==> src/rtl/arbitro_rr_4a1_if.sv <==
`default_nettype none
// ============================================================================
// Module   : arbitro_rr_4a1_if
// Brief    : Bundle between the 4:1 VC arbiter, its four input FIFOs and the
//            downstream transaction-layer FIFO.
// Revision : 1.0 - initial release
// ============================================================================
interface arbitro_rr_4a1_if #(
  parameter int DATA_W = 10
) ();
  logic              enable;
  logic [3:0]        empty;
  logic [DATA_W-1:0] data_in0;
  logic [DATA_W-1:0] data_in1;
  logic [DATA_W-1:0] data_in2;
  logic [DATA_W-1:0] data_in3;
  logic              almost_full;
  logic [3:0]        pop;
  logic              push;
  logic [DATA_W-1:0] data_out;
  logic [1:0]        grant_id;
  logic              idle;
  logic [1:0]        state_out;

  modport master (
    input  enable, empty, data_in0, data_in1, data_in2, data_in3, almost_full,
    output pop, push, data_out, grant_id, idle, state_out
  );

  modport slave (
    output enable, empty, data_in0, data_in1, data_in2, data_in3, almost_full,
    input  pop, push, data_out, grant_id, idle, state_out
  );
endinterface
`default_nettype wire

==> src/rtl/arbitro_rr_4a1.sv <==
`default_nettype none
// ============================================================================
// Module   : arbitro_rr_4a1
// Brief    : Drains four VC input FIFOs into one downstream FIFO, one word per
//            cycle, round-robin (fixed priority when ARB_STRICT_PRIO_EN is set).
// Revision : 1.0 - initial release
// ============================================================================
module arbitro_rr_4a1 #(
  parameter int DATA_W = 10
) (
  input  wire logic         clk,
  input  wire logic         reset_L,
  arbitro_rr_4a1_if.master  bus
);

  typedef enum logic [1:0] {
    ST_RESET  = 2'b00,
    ST_IDLE   = 2'b01,
    ST_ACTIVE = 2'b10,
    ST_PAUSE  = 2'b11
  } state_e;

  state_e            state_q;
  logic              idle_q;
  logic [1:0]        ptr_q;
  logic              valid_q;
  logic [1:0]        sel_q;
  logic              push_q;
  logic [DATA_W-1:0] data_q;
  logic [1:0]        grant_q;

  logic [1:0]        base_ptr;
  logic [1:0]        sel_d;
  logic              found;
  logic              valid_d;
  logic [DATA_W-1:0] din_sel;

`ifdef ARB_STRICT_PRIO_EN
  assign base_ptr = 2'd0;
`else
  assign base_ptr = ptr_q;
`endif

  // First non-empty input starting at base_ptr; the 2-bit add wraps 3->0.
  always_comb begin
    sel_d = 2'd0;
    found = 1'b0;
    for (int k = 0; k < 4; k++) begin
      if (!found && !bus.empty[base_ptr + 2'(k)]) begin
        found = 1'b1;
        sel_d = base_ptr + 2'(k);
      end
    end
  end

  assign valid_d = (state_q == ST_ACTIVE) && bus.enable && !bus.almost_full && found;
  assign bus.pop = valid_d ? (4'b0001 << sel_d) : 4'b0000;

  always_comb begin
    case (sel_q)
      2'd0:    din_sel = bus.data_in0;
      2'd1:    din_sel = bus.data_in1;
      2'd2:    din_sel = bus.data_in2;
      default: din_sel = bus.data_in3;
    endcase
  end

  always_ff @(posedge clk or negedge reset_L) begin
    if (!reset_L) begin
      state_q <= ST_RESET;
      idle_q  <= 1'b0;
      ptr_q   <= 2'd0;
      valid_q <= 1'b0;
      sel_q   <= 2'd0;
      push_q  <= 1'b0;
      data_q  <= '0;
      grant_q <= 2'd0;
    end else begin
      // The word popped last cycle is now on the FIFO read port.
      valid_q <= valid_d;
      if (valid_d) begin
        sel_q <= sel_d;
      end
      push_q <= valid_q;
      if (valid_q) begin
        data_q  <= din_sel;
        grant_q <= sel_q;
      end
`ifndef ARB_STRICT_PRIO_EN
      if (valid_d) begin
        ptr_q <= sel_d + 2'd1;
      end
`endif
      case (state_q)
        ST_RESET: begin
          state_q <= ST_IDLE;
          idle_q  <= 1'b1;
        end
        ST_IDLE: begin
          if (bus.enable && !(&bus.empty)) begin
            state_q <= ST_ACTIVE;
            idle_q  <= 1'b0;
          end
        end
        ST_ACTIVE: begin
          if (!bus.enable || bus.almost_full) begin
            state_q <= ST_PAUSE;
            idle_q  <= 1'b0;
          end else if ((&bus.empty) && !valid_q) begin
            state_q <= ST_IDLE;
            idle_q  <= 1'b1;
          end
        end
        ST_PAUSE: begin
          if (bus.enable && !bus.almost_full) begin
            state_q <= ST_ACTIVE;
            idle_q  <= 1'b0;
          end else if (!bus.enable && !valid_q) begin
            state_q <= ST_IDLE;
            idle_q  <= 1'b1;
          end
        end
        default: begin
          state_q <= ST_RESET;
          idle_q  <= 1'b0;
        end
      endcase
    end
  end

  assign bus.push      = push_q;
  assign bus.data_out  = data_q;
  assign bus.grant_id  = grant_q;
  assign bus.idle      = idle_q;
  assign bus.state_out = state_q;

endmodule
`default_nettype wire

==> src/flat_wrapper.sv <==
// flat-port wrapper written by rule: the top's interface ports become plain ports
module arbitro_rr_4a1_flat 
#(
  parameter int DATA_W = 10
)
  (clk, reset_L, bus_enable, bus_empty, bus_data_in0, bus_data_in1, bus_data_in2, bus_data_in3, bus_almost_full, bus_pop, bus_push, bus_data_out, bus_grant_id, bus_idle, bus_state_out);
  arbitro_rr_4a1_if #(.DATA_W(DATA_W)) bus_i ();
  input  wire logic clk;
  input  wire logic reset_L;
  input wire logic [$bits(bus_i.enable)-1:0] bus_enable;
  input wire logic [$bits(bus_i.empty)-1:0] bus_empty;
  input wire logic [$bits(bus_i.data_in0)-1:0] bus_data_in0;
  input wire logic [$bits(bus_i.data_in1)-1:0] bus_data_in1;
  input wire logic [$bits(bus_i.data_in2)-1:0] bus_data_in2;
  input wire logic [$bits(bus_i.data_in3)-1:0] bus_data_in3;
  input wire logic [$bits(bus_i.almost_full)-1:0] bus_almost_full;
  output wire logic [$bits(bus_i.pop)-1:0] bus_pop;
  output wire logic [$bits(bus_i.push)-1:0] bus_push;
  output wire logic [$bits(bus_i.data_out)-1:0] bus_data_out;
  output wire logic [$bits(bus_i.grant_id)-1:0] bus_grant_id;
  output wire logic [$bits(bus_i.idle)-1:0] bus_idle;
  output wire logic [$bits(bus_i.state_out)-1:0] bus_state_out;
  assign bus_i.enable = bus_enable;
  assign bus_i.empty = bus_empty;
  assign bus_i.data_in0 = bus_data_in0;
  assign bus_i.data_in1 = bus_data_in1;
  assign bus_i.data_in2 = bus_data_in2;
  assign bus_i.data_in3 = bus_data_in3;
  assign bus_i.almost_full = bus_almost_full;
  assign bus_pop = bus_i.pop;
  assign bus_push = bus_i.push;
  assign bus_data_out = bus_i.data_out;
  assign bus_grant_id = bus_i.grant_id;
  assign bus_idle = bus_i.idle;
  assign bus_state_out = bus_i.state_out;
  arbitro_rr_4a1 #(.DATA_W(DATA_W)) u_core (.clk(clk), .reset_L(reset_L), .bus(bus_i));
endmodule
==> config.mk <==
export PLATFORM = ihp-sg13g2
export DESIGN_NAME = arbitro_rr_4a1_flat
export DESIGN_NICKNAME = d
export VERILOG_FILES = /design/src/rtl/arbitro_rr_4a1_if.sv /design/src/rtl/arbitro_rr_4a1.sv /design/src/flat_wrapper.sv
export SDC_FILE = /design/constraint.sdc
export NUM_CORES = 1
export LEC_CHECK = 0
export CAP_MARGIN = 15
export CORE_AREA = 22 22 85 88
export CTS_BUF_LIST = sg13g2_buf_4 sg13g2_buf_8
export CTS_CLUSTER_DIAMETER = 120
export CTS_CLUSTER_SIZE = 4
export DETAILED_ROUTE_END_ITERATION = 16
export DIE_AREA = 0 0 107 110
export DONT_BUFFER_PORTS = 1
export PLACE_DENSITY = 0.79
export SLEW_MARGIN = 20
export SYNTH_ARGS = -nofsm -noshare
export SYNTH_HDL_FRONTEND = slang
export SYNTH_SLANG_ARGS = --single-unit
==> constraint.sdc <==
create_clock -name clk -period 2.12 [get_ports clk]
set_input_delay 0.424 -clock clk [delete_from_list [all_inputs] [get_ports clk]]
set_output_delay 0.424 -clock clk [all_outputs]
set_load 0.01 [all_outputs]
==> ihp-sg13g2_excerpts/config.mk <==
# Some lines of ihp-sg13g2/config.mk
# A value set with ?= is a default, which the design's own settings replace.
export DONT_USE_CELLS += \
sg13g2_lgcp_1 \
sg13g2_sighold \
sg13g2_slgcp_1 \
sg13g2_dfrbp_2
export MIN_ROUTING_LAYER    ?= Metal2
export MAX_ROUTING_LAYER    ?= Metal5
==> ihp-sg13g2_excerpts/tech.lef <==
# Some lines of ihp-sg13g2/lef/sg13g2_tech.lef
LAYER Metal2
  TYPE ROUTING ;
  DIRECTION VERTICAL ;
  PITCH 0.48 ;
  WIDTH 0.20 ;
END Metal2
LAYER Metal3
  TYPE ROUTING ;
  DIRECTION HORIZONTAL ;
  PITCH 0.42 ;
  WIDTH 0.20 ;
END Metal3
LAYER Metal4
  TYPE ROUTING ;
  DIRECTION VERTICAL ;
  PITCH 0.48 ;
  WIDTH 0.20 ;
END Metal4
LAYER Metal5
  TYPE ROUTING ;
  DIRECTION HORIZONTAL ;
  PITCH 0.42 ;
  WIDTH 0.20 ;
END Metal5
# Some lines of ihp-sg13g2/lef/sg13g2_stdcell.lef
SITE CoreSite
  CLASS CORE ;
  SIZE 0.48 BY 3.78 ;
END CoreSite
==> ihp-sg13g2_excerpts/setRC.tcl <==
# Some lines of ihp-sg13g2/setRC.tcl
# kohm/um and pF/um, for estimates until the routed wires are extracted.
set_layer_rc -layer Metal2 -resistance 2.53519E-03 -capacitance 1.69121E-04
set_layer_rc -layer Metal3 -resistance 1.54329E-03 -capacitance 1.82832E-04
set_layer_rc -layer Metal4 -resistance 6.31424E-04 -capacitance 1.66454E-04
set_layer_rc -layer Metal5 -resistance 6.84051E-04 -capacitance 8.57431E-05
set_wire_rc -signal -resistance 2.07259E-03 -capacitance 1.73072E-04
set_wire_rc -clock -resistance 2.48603E-03 -capacitance 1.44812E-04
==> ihp-sg13g2_excerpts/cells.lib <==
/* An excerpt, not the whole library; the values are those that the flow read. It holds, for a
   selection of cell families, the type with the most instances after synthesis of run 1. It also
   covers part of the worst setup path after synthesis of run 1. Delay tables are given for some
   arcs of that path. Other cells, attributes and tables are omitted. */
/* ihp-sg13g2/lib/sg13g2_stdcell_typ_1p20V_25C.lib */
library (sg13g2_stdcell_typ_1p20V_25C) {
  delay_model : table_lookup;
  capacitive_load_unit (1,pf);
  leakage_power_unit : "1pW";
  time_unit : "1ns";
  voltage_unit : "1V";
  input_threshold_pct_fall : 50;
  input_threshold_pct_rise : 50;
  nom_temperature : 25;
  nom_voltage : 1.2;
  output_threshold_pct_fall : 50;
  output_threshold_pct_rise : 50;
  slew_lower_threshold_pct_fall : 20;
  slew_lower_threshold_pct_rise : 20;
  slew_upper_threshold_pct_fall : 80;
  slew_upper_threshold_pct_rise : 80;
  operating_conditions (sg13g2_stdcell_typ_1p20V_25C) {
    process : 1;
    temperature : 25;
    voltage : 1.2;
  }
  lu_table_template (TIMING_DELAY_7x7ds1) {
    variable_1 : input_net_transition;
    variable_2 : total_output_net_capacitance;
  }
  cell (sg13g2_buf_4) {
    area : 14.5152;
    pin (X) {
      direction : "output";
      function : "A";
      max_capacitance : 1.2;
      timing () {
        related_pin : "A";
        timing_sense : positive_unate;
        timing_type : combinational;
        cell_rise (TIMING_DELAY_7x7ds1) {
          index_1 ("0.0186, 0.0966, 0.174, 0.3294, 0.6408, 1.263, 2.5074");
          index_2 ("0.001, 0.0936, 0.156, 0.2592, 0.432, 0.72, 1.2");
          values ( \
            "0.0708627, 0.146472, 0.190494, 0.262318, 0.382614, 0.582578, 0.915767", \
            "0.112562, 0.189354, 0.233147, 0.305124, 0.425221, 0.625319, 0.958699", \
            "0.142069, 0.221334, 0.264958, 0.336668, 0.456993, 0.657009, 0.989728", \
            "0.186016, 0.270647, 0.313167, 0.384914, 0.504516, 0.704125, 1.03711", \
            "0.250398, 0.343617, 0.387176, 0.458528, 0.576566, 0.774763, 1.10751", \
            "0.343592, 0.452729, 0.497676, 0.567669, 0.685707, 0.882699, 1.21466", \
            "0.476174, 0.609273, 0.659483, 0.731131, 0.84833, 1.04444, 1.3752" \
          );
        }
      }
    }
    pin (A) {
      direction : "input";
      capacitance : 0.00370215;
      rise_capacitance : 0.0038592;
      fall_capacitance : 0.00354511;
    }
  }
  cell (sg13g2_dfrbpq_1) {
    area : 48.9888;
    cell_leakage_power : 510.516;
    pin (Q) {
      direction : "output";
      function : "IQ";
      max_capacitance : 0.3;
    }
    pin (CLK) {
      direction : "input";
      capacitance : 0.00276968;
      rise_capacitance : 0.00296935;
      fall_capacitance : 0.00253673;
    }
    pin (D) {
      direction : "input";
      capacitance : 0.00141962;
      rise_capacitance : 0.00140953;
      fall_capacitance : 0.00142972;
    }
    pin (RESET_B) {
      direction : "input";
      capacitance : 0.00508666;
      rise_capacitance : 0.00509659;
      fall_capacitance : 0.00507838;
    }
    ff (IQ,IQN) {
      clear : "RESET_B'";
      clocked_on : "CLK";
      next_state : "D";
    }
  }
  cell (sg13g2_inv_1) {
    area : 5.4432;
    cell_leakage_power : 63.0032;
    pin (Y) {
      direction : "output";
      function : "!(A)";
      max_capacitance : 0.3;
      timing () {
        related_pin : "A";
        timing_sense : negative_unate;
        timing_type : combinational;
        cell_fall (TIMING_DELAY_7x7ds1) {
          index_1 ("0.0186, 0.0966, 0.174, 0.3294, 0.6408, 1.263, 2.5074");
          index_2 ("0.001, 0.0234, 0.039, 0.0648, 0.108, 0.18, 0.3");
          values ( \
            "0.0198838, 0.0721482, 0.106608, 0.163526, 0.258838, 0.417664, 0.68239", \
            "0.0396842, 0.11785, 0.155482, 0.21366, 0.309006, 0.467732, 0.732414", \
            "0.0504068, 0.151895, 0.196172, 0.259858, 0.357974, 0.517016, 0.781368", \
            "0.0639681, 0.20284, 0.259958, 0.33725, 0.447722, 0.613551, 0.87889", \
            "0.0825663, 0.278092, 0.355484, 0.457674, 0.59548, 0.788178, 1.07181", \
            "0.10692, 0.382434, 0.493138, 0.633677, 0.820791, 1.06594, 1.40599", \
            "0.138582, 0.518518, 0.678865, 0.883179, 1.1421, 1.4823, 1.92415" \
          );
        }
      }
    }
    pin (A) {
      direction : "input";
      capacitance : 0.00286745;
      rise_capacitance : 0.0029192;
      fall_capacitance : 0.00281571;
    }
  }
  cell (sg13g2_mux2_1) {
    area : 18.144;
    cell_leakage_power : 246.339;
    pin (X) {
      direction : "output";
      function : "(!S*A0)+(S*A1)";
      max_capacitance : 0.3;
    }
    pin (A0) {
      direction : "input";
      capacitance : 0.00278055;
      rise_capacitance : 0.00282301;
      fall_capacitance : 0.00273808;
    }
    pin (A1) {
      direction : "input";
      capacitance : 0.00288461;
      rise_capacitance : 0.0029269;
      fall_capacitance : 0.00284232;
    }
    pin (S) {
      direction : "input";
      capacitance : 0.00505031;
      rise_capacitance : 0.00509659;
      fall_capacitance : 0.00500403;
    }
  }
  cell (sg13g2_nand2_1) {
    area : 7.2576;
    cell_leakage_power : 81.2456;
    pin (Y) {
      direction : "output";
      function : "!(A*B)";
      max_capacitance : 0.3;
      timing () {
        related_pin : "A";
        timing_sense : negative_unate;
        timing_type : combinational;
        cell_rise (TIMING_DELAY_7x7ds1) {
          index_1 ("0.0186, 0.0966, 0.174, 0.3294, 0.6408, 1.263, 2.5074");
          index_2 ("0.001, 0.0234, 0.039, 0.0648, 0.108, 0.18, 0.3");
          values ( \
            "0.022718, 0.0868603, 0.130096, 0.20142, 0.320847, 0.520133, 0.85146", \
            "0.0437056, 0.129513, 0.174291, 0.246105, 0.365471, 0.565524, 0.89649", \
            "0.0541793, 0.163308, 0.213434, 0.287968, 0.407899, 0.606988, 0.938816", \
            "0.0673349, 0.215685, 0.278617, 0.36541, 0.493274, 0.695091, 1.0268", \
            "0.0822709, 0.29173, 0.37664, 0.49014, 0.644312, 0.865312, 1.20561", \
            "0.0964593, 0.388683, 0.511224, 0.665425, 0.871485, 1.1448, 1.53076", \
            "0.10454, 0.507495, 0.681373, 0.905076, 1.19194, 1.56387, 2.05647" \
          );
        }
      }
    }
    pin (A) {
      direction : "input";
      capacitance : 0.00288593;
      rise_capacitance : 0.00292764;
      fall_capacitance : 0.00284422;
    }
    pin (B) {
      direction : "input";
      capacitance : 0.00297812;
      rise_capacitance : 0.00309603;
      fall_capacitance : 0.0028602;
    }
  }
  cell (sg13g2_nor2_1) {
    area : 7.2576;
    cell_leakage_power : 82.9235;
    pin (Y) {
      direction : "output";
      function : "!(A+B)";
      max_capacitance : 0.3;
    }
    pin (A) {
      direction : "input";
      capacitance : 0.00304068;
      rise_capacitance : 0.00301218;
      fall_capacitance : 0.00306918;
    }
    pin (B) {
      direction : "input";
      capacitance : 0.00291906;
      rise_capacitance : 0.00299277;
      fall_capacitance : 0.00284534;
    }
  }
}
# After elaboration in Yosys (flattened, before gate mapping)
# Index checks and enable logic that the tools add are counted.
[totals] ff_bits=21 inputBits=48 out_inout_bits=20 word_cells=79
[op_classes] add_sub_neg=4 magnitude_cmp=4 n_eq_ne=8 n_shift=1 n_mux=30 n_reduce_logical=24
[op_table] cell="$pmux W10 S3" count=1
[op_table] cell="$mux W2" count=9
[op_table] cell="$mux W1" count=13
[op_table] cell="$lt A2 B3 Y1 const B" count=4
[op_table] cell="$logic_and A1 B1 Y1" count=10
[op_table] cell="$logic_not A1 Y1" count=9
[op_table] cell="$bmux W1 S2" count=4
[op_table] cell="$pmux W2 S4" count=1
[op_table] cell="$eq A2 B2 Y1 const B" count=3
[op_table] cell="$add A2 B1 Y2 const B" count=2
[op_table] cell="$add A2 B2 Y2 const B" count=2
[op_table] cell="$eq A2 B1 Y1 const B" count=2
[op_table] cell="$logic_not A2 Y1" count=2
[op_table] cell="$mux W4" count=1
[op_table] cell="$pmux W1 S4" count=1
[op_table] cell="$reduce_and A4 Y1" count=1
[op_table] cell="$shl A1 B2 Y4 const A" count=1
[op_table] cell="$ne A3 B1 Y1 const B" count=1
[op_table] cell="$ne A3 B3 Y1 const B" count=1
[op_table] cell="$reduce_and A3 Y1" count=1
[op_table] cell="$ne A2 B1 Y1 const B" count=1
[op_table] cell="$logic_or A1 B1 Y1" count=1

# Logic depth before layout (Yosys ltp)
# Gate-level depths: netlist of run 1.
[depth] word_depth=14 depth_mapped=7

# Worst setup path before layout of run 1
# Ideal clock, no wire load.
[synth_timing] path_type="input to output" start="input port bus_empty[3]" end="output port bus_pop[2]" arrival_time_ns=0.998 t_required_ns=1.696 slack_ns=0.698 cell_stages=6 path_buffers=1 cell_sequence="nand4_1 nand4_1 buf_4 inv_1 nand2_1 nor2_1"
[synth_via] elab_chain_cells=13 word_cells_on_any_way=27 cone_classes="shift (1); mux (17); reduce/logical (9)"
[synth_lines] item="start: declaration" line_no="flat_wrapper.sv:11" text="input wire logic [$bits(bus_i.empty)-1:0] bus_empty;"
[synth_lines] item="$bmux W1 S2" line_no="arbitro_rr_4a1.sv:49" text="if (!found && !bus.empty[base_ptr + 2'(k)]) begin"
[synth_lines] item="$mux W1 (not written as such)" line_no="arbitro_rr_4a1.sv:49"
[synth_lines] item="$logic_not A1 Y1" line_no="arbitro_rr_4a1.sv:49"
[synth_lines] item="$logic_and A1 B1 Y1" line_no="arbitro_rr_4a1.sv:49"
[synth_lines] item="$mux W1" line_no="arbitro_rr_4a1.sv:49"
[synth_lines] item="$logic_not A1 Y1" line_no="arbitro_rr_4a1.sv:49"
[synth_lines] item="$logic_and A1 B1 Y1" line_no="arbitro_rr_4a1.sv:49"
[synth_lines] item="$mux W1" line_no="arbitro_rr_4a1.sv:49"
[synth_lines] item="$logic_not A1 Y1" line_no="arbitro_rr_4a1.sv:49"
[synth_lines] item="$logic_and A1 B1 Y1" line_no="arbitro_rr_4a1.sv:49"
[synth_lines] item="$mux W1 (*)" line_no="arbitro_rr_4a1.sv:49"
[synth_lines] item="$logic_and A1 B1 Y1 (*)" line_no="arbitro_rr_4a1.sv:56" text="assign valid_d = (state_q == ST_ACTIVE) && bus.enable && !bus.almost_full && found;"
[synth_lines] item="named net u_core.valid_d" line_no="arbitro_rr_4a1.sv:35" text="logic valid_d;"
[synth_lines] item="$mux W4 (*)" line_no="arbitro_rr_4a1.sv:57" text="assign bus.pop = valid_d ? (4'b0001 << sel_d) : 4'b0000;"
[synth_lines] item="end: declaration" line_no="flat_wrapper.sv:17" text="output wire logic [$bits(bus_i.pop)-1:0] bus_pop;"
# Mark *: on every way through the listed nets, which the timed path passes. The rest lies on a longest branch. The select of a mux whose other input is x is not followed.

# Worst setup path after layout of run 1
[layout_timing] start="input port bus_empty[3]" end="output port bus_pop[3]"
# Same word-level chain as after synthesis.

# The excerpt's cells in the synthesized netlist of run 1
[synth_cell_usage] cell_type="dfrbpq_1" count=21 total_area_um2=1028.8
[synth_cell_usage] cell_type="mux2_1" count=13 total_area_um2=235.9
[synth_cell_usage] cell_type="nand2_1" count=7 total_area_um2=50.8
[synth_cell_usage] cell_type="nor2_1" count=7 total_area_um2=50.8
[synth_cell_usage] cell_type="inv_1" count=6 total_area_um2=32.7
[synth_cell_usage] cell_type="buf_4" count=2 total_area_um2=29.0
[synth_cell_usage] cell_type="types not in the excerpt (16)" count=48 total_area_um2=769.2
[synth_cell_usage] cell_type="total" count=104 total_area_um2=2197.2

# Slew, load and delay along the worst setup path after synthesis of run 1
# Ideal clock, no wire load.
[synth_path_start] path_type="input to output" port_arrival_ns=0.4240
[synth_arcs] cell_type="nand4_1" pins="D to Y" edges="rise to fall" input_slew_ns=0.0000 fanout=6 load_pF=0.0162 cell_delay_ns=0.1966
[synth_arcs] cell_type="nand4_1" pins="C to Y" edges="fall to rise" input_slew_ns=0.2080 fanout=1 load_pF=0.0039 cell_delay_ns=0.1011
[synth_arcs] cell_type="buf_4" pins="A to X" edges="rise to rise" input_slew_ns=0.0733 fanout=8 load_pF=0.0244 cell_delay_ns=0.1194
[synth_arcs] cell_type="inv_1" pins="A to Y" edges="rise to fall" input_slew_ns=0.0432 fanout=3 load_pF=0.0074 cell_delay_ns=0.0435
[synth_arcs] cell_type="nand2_1" pins="A to Y" edges="fall to rise" input_slew_ns=0.0335 fanout=3 load_pF=0.0093 cell_delay_ns=0.0520
[synth_arcs] cell_type="nor2_1" pins="B to Y" edges="rise to fall" input_slew_ns=0.0661 fanout=1 load_pF=0.0100 cell_delay_ns=0.0618
[synth_path_end] arrival_time_ns=0.9984 t_required_ns=1.6960 slack_ns=0.6976

==> impl_summary.txt, run 1 <==
----------------------------------------------------
[Cells and area]
  Final standard cell count with taps included and fillers excluded ... 111
  Most used cells in the layout excluding fill and tap cells ... 21 x dfrbpq_1, 13 x mux2_1, 10 x mux4_1
  Layout overhead on the synthesized area ... 2.06%
  Most common library cell in the layout ignoring fill and taps ... dfrbpq_1
  Final Net Count ... 158
  Number of antenna repair diodes ... 0
  Share of the core filled with cells ... 55.5%
  Share of layout cells above drive strength 1 ... 4.50%

[Synth]
  Most used DFF post-synth ... dfrbpq_1
  Net count after synthesis ... 152
  Count of different cell masters after synthesis ... 22
  Count of state elements after synthesis ... 21
  Post-Synthesis Cells ... 104
  Synth Warn # ... 1
  Post-synthesis sequential area ratio ... 46.8%
  Avg Cell Area, Syn ... 21.1 µm²
  Combined area of all synthesized cells ... 2200 µm²

[Floorplanning]
  Count of pins on the block boundary ... 68
  Tap Count ... 0
  Die Width ... 107 µm
  Core region area ... 4040 µm²
  Starting density of the core ... 54.4%
  Height of the chip ... 110 µm
  Overall die area ... 11800 µm²
  Cell row count ... 17

[Critical path]
  Number of buffers and inverters on the critical path ... 1
  Kind of end point of the critical path ... output port
  Slack of the worst reg-to-reg path ... 1010 ps
  Critical path fanouts, max ... 8
  Stages on the worst setup path ... 5
  Largest stage delay, worst path ... 380 ps
  Critical-path cell with the highest stage delay ... nand4_1
  Kind of cell adding the most delay to the critical path ... simple AND/OR/NAND/NOR gates
  Startpoint class of the critical path ... input pin
  Arrival time reported for the critical path endpoint ... 1270 ps
  Worst reg2reg startpoint ... u_core.bus.state_out[0]
  Top cell by count, worst path ... nand4_1
  WS Path Type ... in -> out
  Depth of the worst register-to-register path ... 5
  Critical path cell sequence ... nand4_1, nand4_1, inv_1, nand2_1, nor2_1
  Required arrival time at the worst endpoint ... 1700 ps
  End of the worst register-to-register path ... u_core.sel_q[1]
  Critical path launch point ... bus_empty[3]

[Timing]
  Setup repair after global routing missed its margin ... false
  Endpoints failing hold ... 0
  Setup tns final ... 0 ps
  Max-fanout violation count ... 0
  Transition time of the tightest slew-check pin ... 399 ps
  Final Setup Violations ... 0
  Final Slew Violations ... 0
  Shortest clock period the worst path allows after layout ... 1690 ps
  Share of the clock period used by the worst path ... 79.9%
  Max Clk Rate ... 591 MHz
  Max_slew headroom ... 84.1%
  Post-route clock skew ... 4.05 ps

[Pwr]
  Leakage power ... 0.124 µW
  VDD IR max ... 3.95 mV
  Power per unit of standard cell area ... 645 nW/µm²

[CTS]
  Insertion delay to the later sink of the worst-skew pair ... 190 ps
  TritonCTS buffer count ... 5
  H-tree levels ... 2
  CTS clock-pin slew for the worst setup and hold paths ... 40 ps
  CTS tree ... done
  Cts-stage hold buffer count ... 0
  Post CTS Setup Buffer Count ... 0
  Count of cells resized by post-cts repair ... 0
  Sink count of the clock tree ... 21
  Max Root-Sink Buffers ... 2
  Clock Tree Root ... buf_4

[Place]
  Buffers on Ports ... 0
  Dpl hpwl ... 3.77 mm
  GPL Wtd Cong ... 0.594
  Placed Instances ... 103

[Global routing]
  Vias in the first global route ... 838
  Global-route wire length before repair ... 6.57 mm
  Largest net degree at the start of global routing ... 22
  Leftover overflow at the end of global routing ... 0
  Initial antenna violation count ... 0
  Global Route Usage Sum ... 5.47%

[Routing]
  Number of remaining DRC errors ... 0
  1st-pass router iterations ... 4
  Detail Route Antenna Nets ... 0
  Drt via density ... 7.14
  Post-route Metal2 wirelength ... 2.64 mm
  Routed wire length ... 4.53 mm
  Drt initial violations ... 30
  Metal3 wire length ... 1.87 mm
  Metal4 wirelength from detailed routing ... 21 µm
  Total via count in the routed design ... 793
  Wire length per cell ... 40.8 µm

[Flow run]
  Max-Cap Viols ... 0

[Outcome]
  Outcome ... complete, no violations

[Hold path]
  Hold Path Class ... in -> async

----------------------------------------------------
[kinds of logic after synthesis]
logic type	after synthesis	share of synthesized area, %
buf+inv	13	5.45
compound gates	14	6.27
xor+xnor	2	1.32
simple gates	31	12.1
flops	21	46.8
mux	23	28.1
[routing by layer]
metal | vias up | part of all wire, % | global-route usage (%)
Metal5 | - | 0 | 0
Metal3 | 6 | 41 | 8.38
Metal1 | 423 | - | -
Metal2 | 364 | 58 | 14.1
Metal4 | 0 | 0.46 | 0
[Yosys cell counts (all sizes together), types with 3 or more instances]
cell	instances	share of area [%]
nand3	4	1.7
o21ai	5	2.1
inv	6	1.5
a21oi	5	2.1
buf	7	4.0
mux4	10	17
dfrbpq	21	47
nor3	3	1.2
mux2	13	11
nand2b	3	1.2
nand4	4	2.0
nor2	7	2.3
nand2	7	2.3
[registers in the layout, indices dropped and copies added, names as in the netlist]
| signal | cells |
|---|---|
| u_core.bus.push | 1 |
| u_core.bus.grant_id | 2 |
| u_core.valid_q | 1 |
| u_core.base_ptr | 2 |
| u_core.bus.data_out | 10 |
| u_core.bus.idle | 1 |
| u_core.sel_q | 2 |
| u_core.bus.state_out | 2 |
[worst reg2reg max path: stages (launching register included)]
cell,delay (ps)
dfrbpq_1,220
nor2_1,100
nand4_1,380
inv_1,120
nand2_1,110
o21ai_1,50
[worst max-delay path by stage]
stage	slack, ps	end
floorplan	700	bus_pop[2]
global placement	480	bus_pop[2]
detailed placement	450	bus_pop[3]
CTS	420	bus_pop[3]
global route	270	bus_pop[3]
finish	430	bus_pop[3]
[area by class of cell]
cell class	count	area [µm²]
Timing Repair Buffer	6	43.5
Clock buffer	5	72.6
Fill cell	220	1800
Inverter	6	32.7
Sequential cell	21	1030
Multi-Input combinational cell	70	1050
Clock inverter	3	16.3
[report_power, final]
group          switching [µW]  internal, µW  total [µW]
clock                    87.9          91.1         179
combinational             115           270         385
sequential                133           749         882
total                     336          1110        1450
[through the flow]
stage                     instance area [µm²]  total power [µW]  hold WS (ps)  setup WS (ps)
after global placement                   2150              1270           324            479
after global routing                     2240              1510           319            273
after floorplan                          2200              1210           212            698
after detailed placement                 2150              1280           325            451
after CTS                                2240              1460           323            425
final                                    2240              1450           325            427
(Power assumes the default switching activity.)
==> run 2, diff against run 1 <==
==> constraint.sdc (replaced) <==
create_clock -name clk -period 1.67 [get_ports clk]
set_input_delay 0.334 -clock clk [delete_from_list [all_inputs] [get_ports clk]]
set_output_delay 0.334 -clock clk [all_outputs]
set_load 0.01 [all_outputs]
==> impl_summary.txt, run 2 (synthesized netlist as in run 1, its figures left out) <==
----------------------------------------------------
[Outcome]
  Outcome ... complete, no violations

[Timing]
  Shortest clock period the worst path allows after layout ... 1420 ps
  Transition time of the tightest slew-check pin ... 256 ps
  Max_slew headroom ... 89.8%
  Max-fanout violation count ... 0
  Final Setup Violations ... 0
  Endpoints failing hold ... 0
  Setup tns final ... 0 ps
  Max Clk Rate ... 706 MHz
  Final Slew Violations ... 0
  Share of the clock period used by the worst path ... 84.8%
  Post-route clock skew ... 3.72 ps
  Setup repair after global routing missed its margin ... false

[Hold path]
  Hold Path Class ... in -> reg

[Cells and area]
  Number of antenna repair diodes ... 0
  Most used cells in the layout excluding fill and tap cells ... 21 x dfrbpq_1, 13 x mux2_1, 10 x mux4_1
  Share of layout cells above drive strength 1 ... 5.26%
  Final Net Count ... 161
  Number of fillers in the final layout ... 204
  Most common library cell in the layout ignoring fill and taps ... dfrbpq_1
  FF/Latch Area ... 1030 µm²
  Layout overhead on the synthesized area ... 3.14%
  Area used by multi-input combinational logic ... 1050 µm²
  Number of flip-flops in the largest register ... 10

[Critical path]
  Arrival time reported for the critical path endpoint ... 1080 ps
  Kind of end point of the critical path ... output port
  Startpoint class of the critical path ... flip-flop
  Critical path launch point ... u_core.base_ptr[1]
  WS Path Type ... reg -> out
  Slack of the worst reg-to-reg path ... 620 ps
  End of the worst register-to-register path ... u_core.bus.data_out[3]
  Critical path fanouts, max ... 7
  Capture point of the critical path ... bus_pop[1]
  Worst reg2reg startpoint ... u_core.sel_q[1]
  Depth of the worst register-to-register path ... 4
  Required arrival time at the worst endpoint ... 1340 ps

[Global routing]
  Vias in the first global route ... 810
  Largest net degree at the start of global routing ... 22
  Global Route Usage Sum ... 5.45%
  Leftover overflow at the end of global routing ... 0
  Global-route wire length before repair ... 6.44 mm
  Initial antenna violation count ... 0

[Routing]
  Drt initial violations ... 48
  Number of remaining DRC errors ... 0
  Total via count in the routed design ... 832
  Metal4 wirelength from detailed routing ... 72 µm
  Metal3 wire length ... 1.85 mm
  Top Metal Used ... Metal4
  1st-pass router iterations ... 4
  Post-route Metal2 wirelength ... 2.65 mm
  Detail Route Antenna Nets ... 0
  Drt via density ... 7.30
  Wire length per cell ... 40.1 µm
  Routed wire length ... 4.57 mm

[CTS]
  Clock Tree Root ... buf_4
  Cts-stage hold buffer count ... 0
  Sink count of the clock tree ... 21
  Insertion delay to the later sink of the worst-skew pair ... 190 ps
  Max Root-Sink Buffers ... 2
  Count of cells resized by post-cts repair ... 0
  CTS tree ... done
  Post CTS Setup Buffer Count ... 0
  H-tree levels ... 2
  TritonCTS buffer count ... 5
  CTS clock-pin slew for the worst setup and hold paths ... 40 ps

[Floorplanning]
  Height of the chip ... 110 µm
  Count of pins on the block boundary ... 68
  Starting density of the core ... 54.4%
  Die Width ... 107 µm
  Cell row count ... 17
  Core region area ... 4040 µm²
  Tap Count ... 0
  Overall die area ... 11800 µm²

[Pwr]
  Power per unit of standard cell area ... 813 nW/µm²
  PnR Total Power ... 1840 µW
  VDD IR max ... 3.93 mV
  Leakage power ... 0.125 µW

[Flow run]
  Max-Cap Viols ... 0

[Place]
  Dpl hpwl ... 3.73 mm
  Buffers on Ports ... 0
  GPL Wtd Cong ... 0.594

----------------------------------------------------
==> run 2: how the worst min path moves through the flow <==
stage,start,depth (start not counted),to
floorplan,u_core.valid_q,0,u_core.bus.push
CTS,bus_enable,1,u_core.bus.state_out[0]
finish,bus_enable,1,u_core.bus.state_out[0]
detailed placement,u_core.base_ptr[0],2,u_core.base_ptr[0]
global route,reset_L,0,u_core.base_ptr[1]
global placement,u_core.base_ptr[0],2,u_core.base_ptr[0]
==> run 2: worst max-delay path: stages, from the launching register on <==
cell,delay (ps)
dfrbpq_1,240
or2_1,100
a21o_1,100
nand3_1,190
nor3_1,250
==> run 2: cell type report <==
class                   instances  area share, %
inverters                       6           1.44
clock inverters                 3          0.721
flip-flops and latches         21           45.4
multi-input cells              70           46.3
repair buffers                  9           2.96
clock buffers                   5           3.20
==> run 2: routing by layer <==
layer   vias up  GRT usage (%)
Metal4        0              0
Metal2      391           14.6
Metal5        -              0
Metal1      426              -
Metal3       15           7.90
==> run 2: power breakdown <==
| part | internal, µW | switching, µW | total (µW) |
|---|---|---|---|
| logic | 348 | 162 | 510 |
| registers | 951 | 154 | 1110 |
| clock network | 116 | 112 | 228 |
==> run 2: stage by stage <==
| step | setup slack (ps) | std cells | hold WS, ps | instance area (µm²) | utilization, % |
|---|---|---|---|---|---|
| final | 254 | 114 | 232 | 2270 | 56.1 |
| after global routing | 121 | 114 | 226 | 2270 | 56.1 |
| after CTS | 231 | 114 | 229 | 2270 | 56.1 |
| after detailed placement | 312 | 106 | 332 | 2180 | 53.9 |
| after global placement | 366 | 106 | 321 | 2180 | 53.9 |
| after floorplan | 428 | 104 | 212 | 2200 | - |
==> run 3, diff against run 2 <==
==> constraint.sdc (replaced) <==
create_clock -name clk -period 1.5 [get_ports clk]
set_input_delay 0.3 -clock clk [delete_from_list [all_inputs] [get_ports clk]]
set_output_delay 0.3 -clock clk [all_outputs]
set_load 0.01 [all_outputs]
==> impl_summary.txt, run 3 (synthesized netlist as in run 1, its figures left out) <==
----------------------------------------------------
[Outcome]
  Outcome ... complete, no violations

[Cells and area]
  FF/Latch Area ... 1030 µm²
  Area used by multi-input combinational logic ... 1050 µm²
  Share of the core filled with cells ... 56.3%
  Share of layout cells above drive strength 1 ... 6.09%
  Number of flip-flops in the largest register ... 10
  Most used cells in the layout excluding fill and tap cells ... 21 x dfrbpq_1, 13 x mux2_1, 10 x mux4_1
  Most common library cell in the layout ignoring fill and taps ... dfrbpq_1
  Final Net Count ... 162
  Layout overhead on the synthesized area ... 3.55%
  Number of fillers in the final layout ... 219
  Number of antenna repair diodes ... 0

[Critical path]
  Startpoint class of the critical path ... flip-flop
  Required arrival time at the worst endpoint ... 1200 ps
  Kind of end point of the critical path ... output port
  Worst reg2reg startpoint ... u_core.sel_q[0]
  Slack of the worst reg-to-reg path ... 480 ps
  End of the worst register-to-register path ... u_core.bus.data_out[6]
  Critical path fanouts, max ... 4
  Arrival time reported for the critical path endpoint ... 1110 ps
  Depth of the worst register-to-register path ... 3
  WS Path Type ... reg -> out

[Global routing]
  Initial antenna violation count ... 0
  Global Route Usage Sum ... 5.69%
  Leftover overflow at the end of global routing ... 0
  Vias in the first global route ... 852
  Global-route wire length before repair ... 6.72 mm
  Largest net degree at the start of global routing ... 22

[CTS]
  Clock Tree Root ... buf_4
  Max Root-Sink Buffers ... 2
  Insertion delay to the later sink of the worst-skew pair ... 190 ps
  CTS clock-pin slew for the worst setup and hold paths ... 40 ps
  Sink count of the clock tree ... 21
  TritonCTS buffer count ... 5
  CTS tree ... done
  H-tree levels ... 2
  Count of cells resized by post-cts repair ... 0

[Floorplanning]
  Count of pins on the block boundary ... 68
  Die Width ... 107 µm
  Height of the chip ... 110 µm
  Starting density of the core ... 54.4%
  Cell row count ... 17
  Core region area ... 4040 µm²
  Overall die area ... 11800 µm²
  Tap Count ... 0

[Flow run]
  Max-Cap Viols ... 0

[Hold path]
  Hold Path Class ... in -> reg
  Hold Path Sink ... u_core.bus.state_out[0]
  Launch point of the worst hold path ... bus_enable
  Number of cells on the worst hold path ... 1

[Pwr]
  Power per unit of standard cell area ... 902 nW/µm²
  PnR Total Power ... 2050 µW
  Leakage power ... 0.122 µW
  VDD IR max ... 3.06 mV

[Routing]
  Number of remaining DRC errors ... 0
  Drt initial violations ... 34
  Detail Route Antenna Nets ... 0
  Wire length per cell ... 41.0 µm
  Total via count in the routed design ... 838
  Drt via density ... 7.29
  1st-pass router iterations ... 4
  Routed wire length ... 4.72 mm

[Place]
  Dpl hpwl ... 3.95 mm
  Buffers on Ports ... 0
  Post-placement worst setup slack ... 157 ps
  GPL Wtd Cong ... 0.594

[Timing]
  Final Setup Violations ... 0
  Setup repair after global routing missed its margin ... false
  Setup tns final ... 0 ps
  Final Slew Violations ... 0
  Max-fanout violation count ... 0
  Share of the clock period used by the worst path ... 93.8%
  Worst hold slack ... 197 ps
  Shortest clock period the worst path allows after layout ... 1410 ps
  Max Clk Rate ... 710 MHz
  Setup WS post-layout ... 92.4 ps
  Post-route clock skew ... 4.43 ps
  Endpoints failing hold ... 0
  Transition time of the tightest slew-check pin ... 264 ps
  Max_slew headroom ... 89.5%

----------------------------------------------------
run 3: cell count changes in the layout (fill, tap and decap cells not counted):
cell	change
buf_2	+1
run 3: layout make-up:
| cell class | instances | share of cell area [%] |
|---|---|---|
| Clock buffer | 5 | 3.19 |
| Clock inverter | 3 | 0.718 |
| Inverter | 6 | 1.44 |
| Multi-Input combinational cell | 70 | 46.1 |
| Sequential cell | 21 | 45.2 |
| Timing Repair Buffer | 10 | 3.35 |
run 3: worst max-delay path, stage by stage (launching register included):
cell and delay (ps):
dfrbpq_1 220, nor2b_1 130, a22oi_1 70, a22oi_1 190
nand2_1 150, nor2_1 160
run 3: where the power goes:
part	total, µW	switching (µW)	internal, µW
Clock	252	123	129
Sequential	1250	188	1060
Combinational	555	168	386
Total	2050	479	1570
run 3: per-layer routing:
metal | vias to the layer above | track usage (%) | routed length, µm
Metal3 | 14 | 8.15 | 1920
Metal2 | 393 | 15.4 | 2700
Metal4 | 0 | 0 | 102
Metal5 | - | 0 | 0
Metal1 | 431 | - | -
run 3: what timing repair did:
item / 4_1_cts / 5_1_grt
setup buffers: 0 / 2
hold buffers: 0 / 0
setup endpoints to repair: 0 / 2
endpoints found under the hold margin: 0 / 0
run 3: how the worst max path moves through the flow:
stage | from | end | slack, ps
global placement | bus_empty[3] | bus_pop[2] | 220
CTS | u_core.bus.state_out[0] | bus_pop[3] | 80
global route | u_core.base_ptr[0] | bus_pop[2] | 20
finish | u_core.base_ptr[0] | bus_pop[3] | 90
detailed placement | bus_empty[3] | bus_pop[3] | 160
floorplan | bus_empty[3] | bus_pop[2] | 330
run 3: metrics by stage:
stage | instance area, µm² | std cells
2_1_floorplan | 2200 | 104
3_3_place_gp | 2170 | 105
3_5_place_dp | 2170 | 105
4_1_cts | 2260 | 113
5_1_grt | 2280 | 115
6_report | 2280 | 115
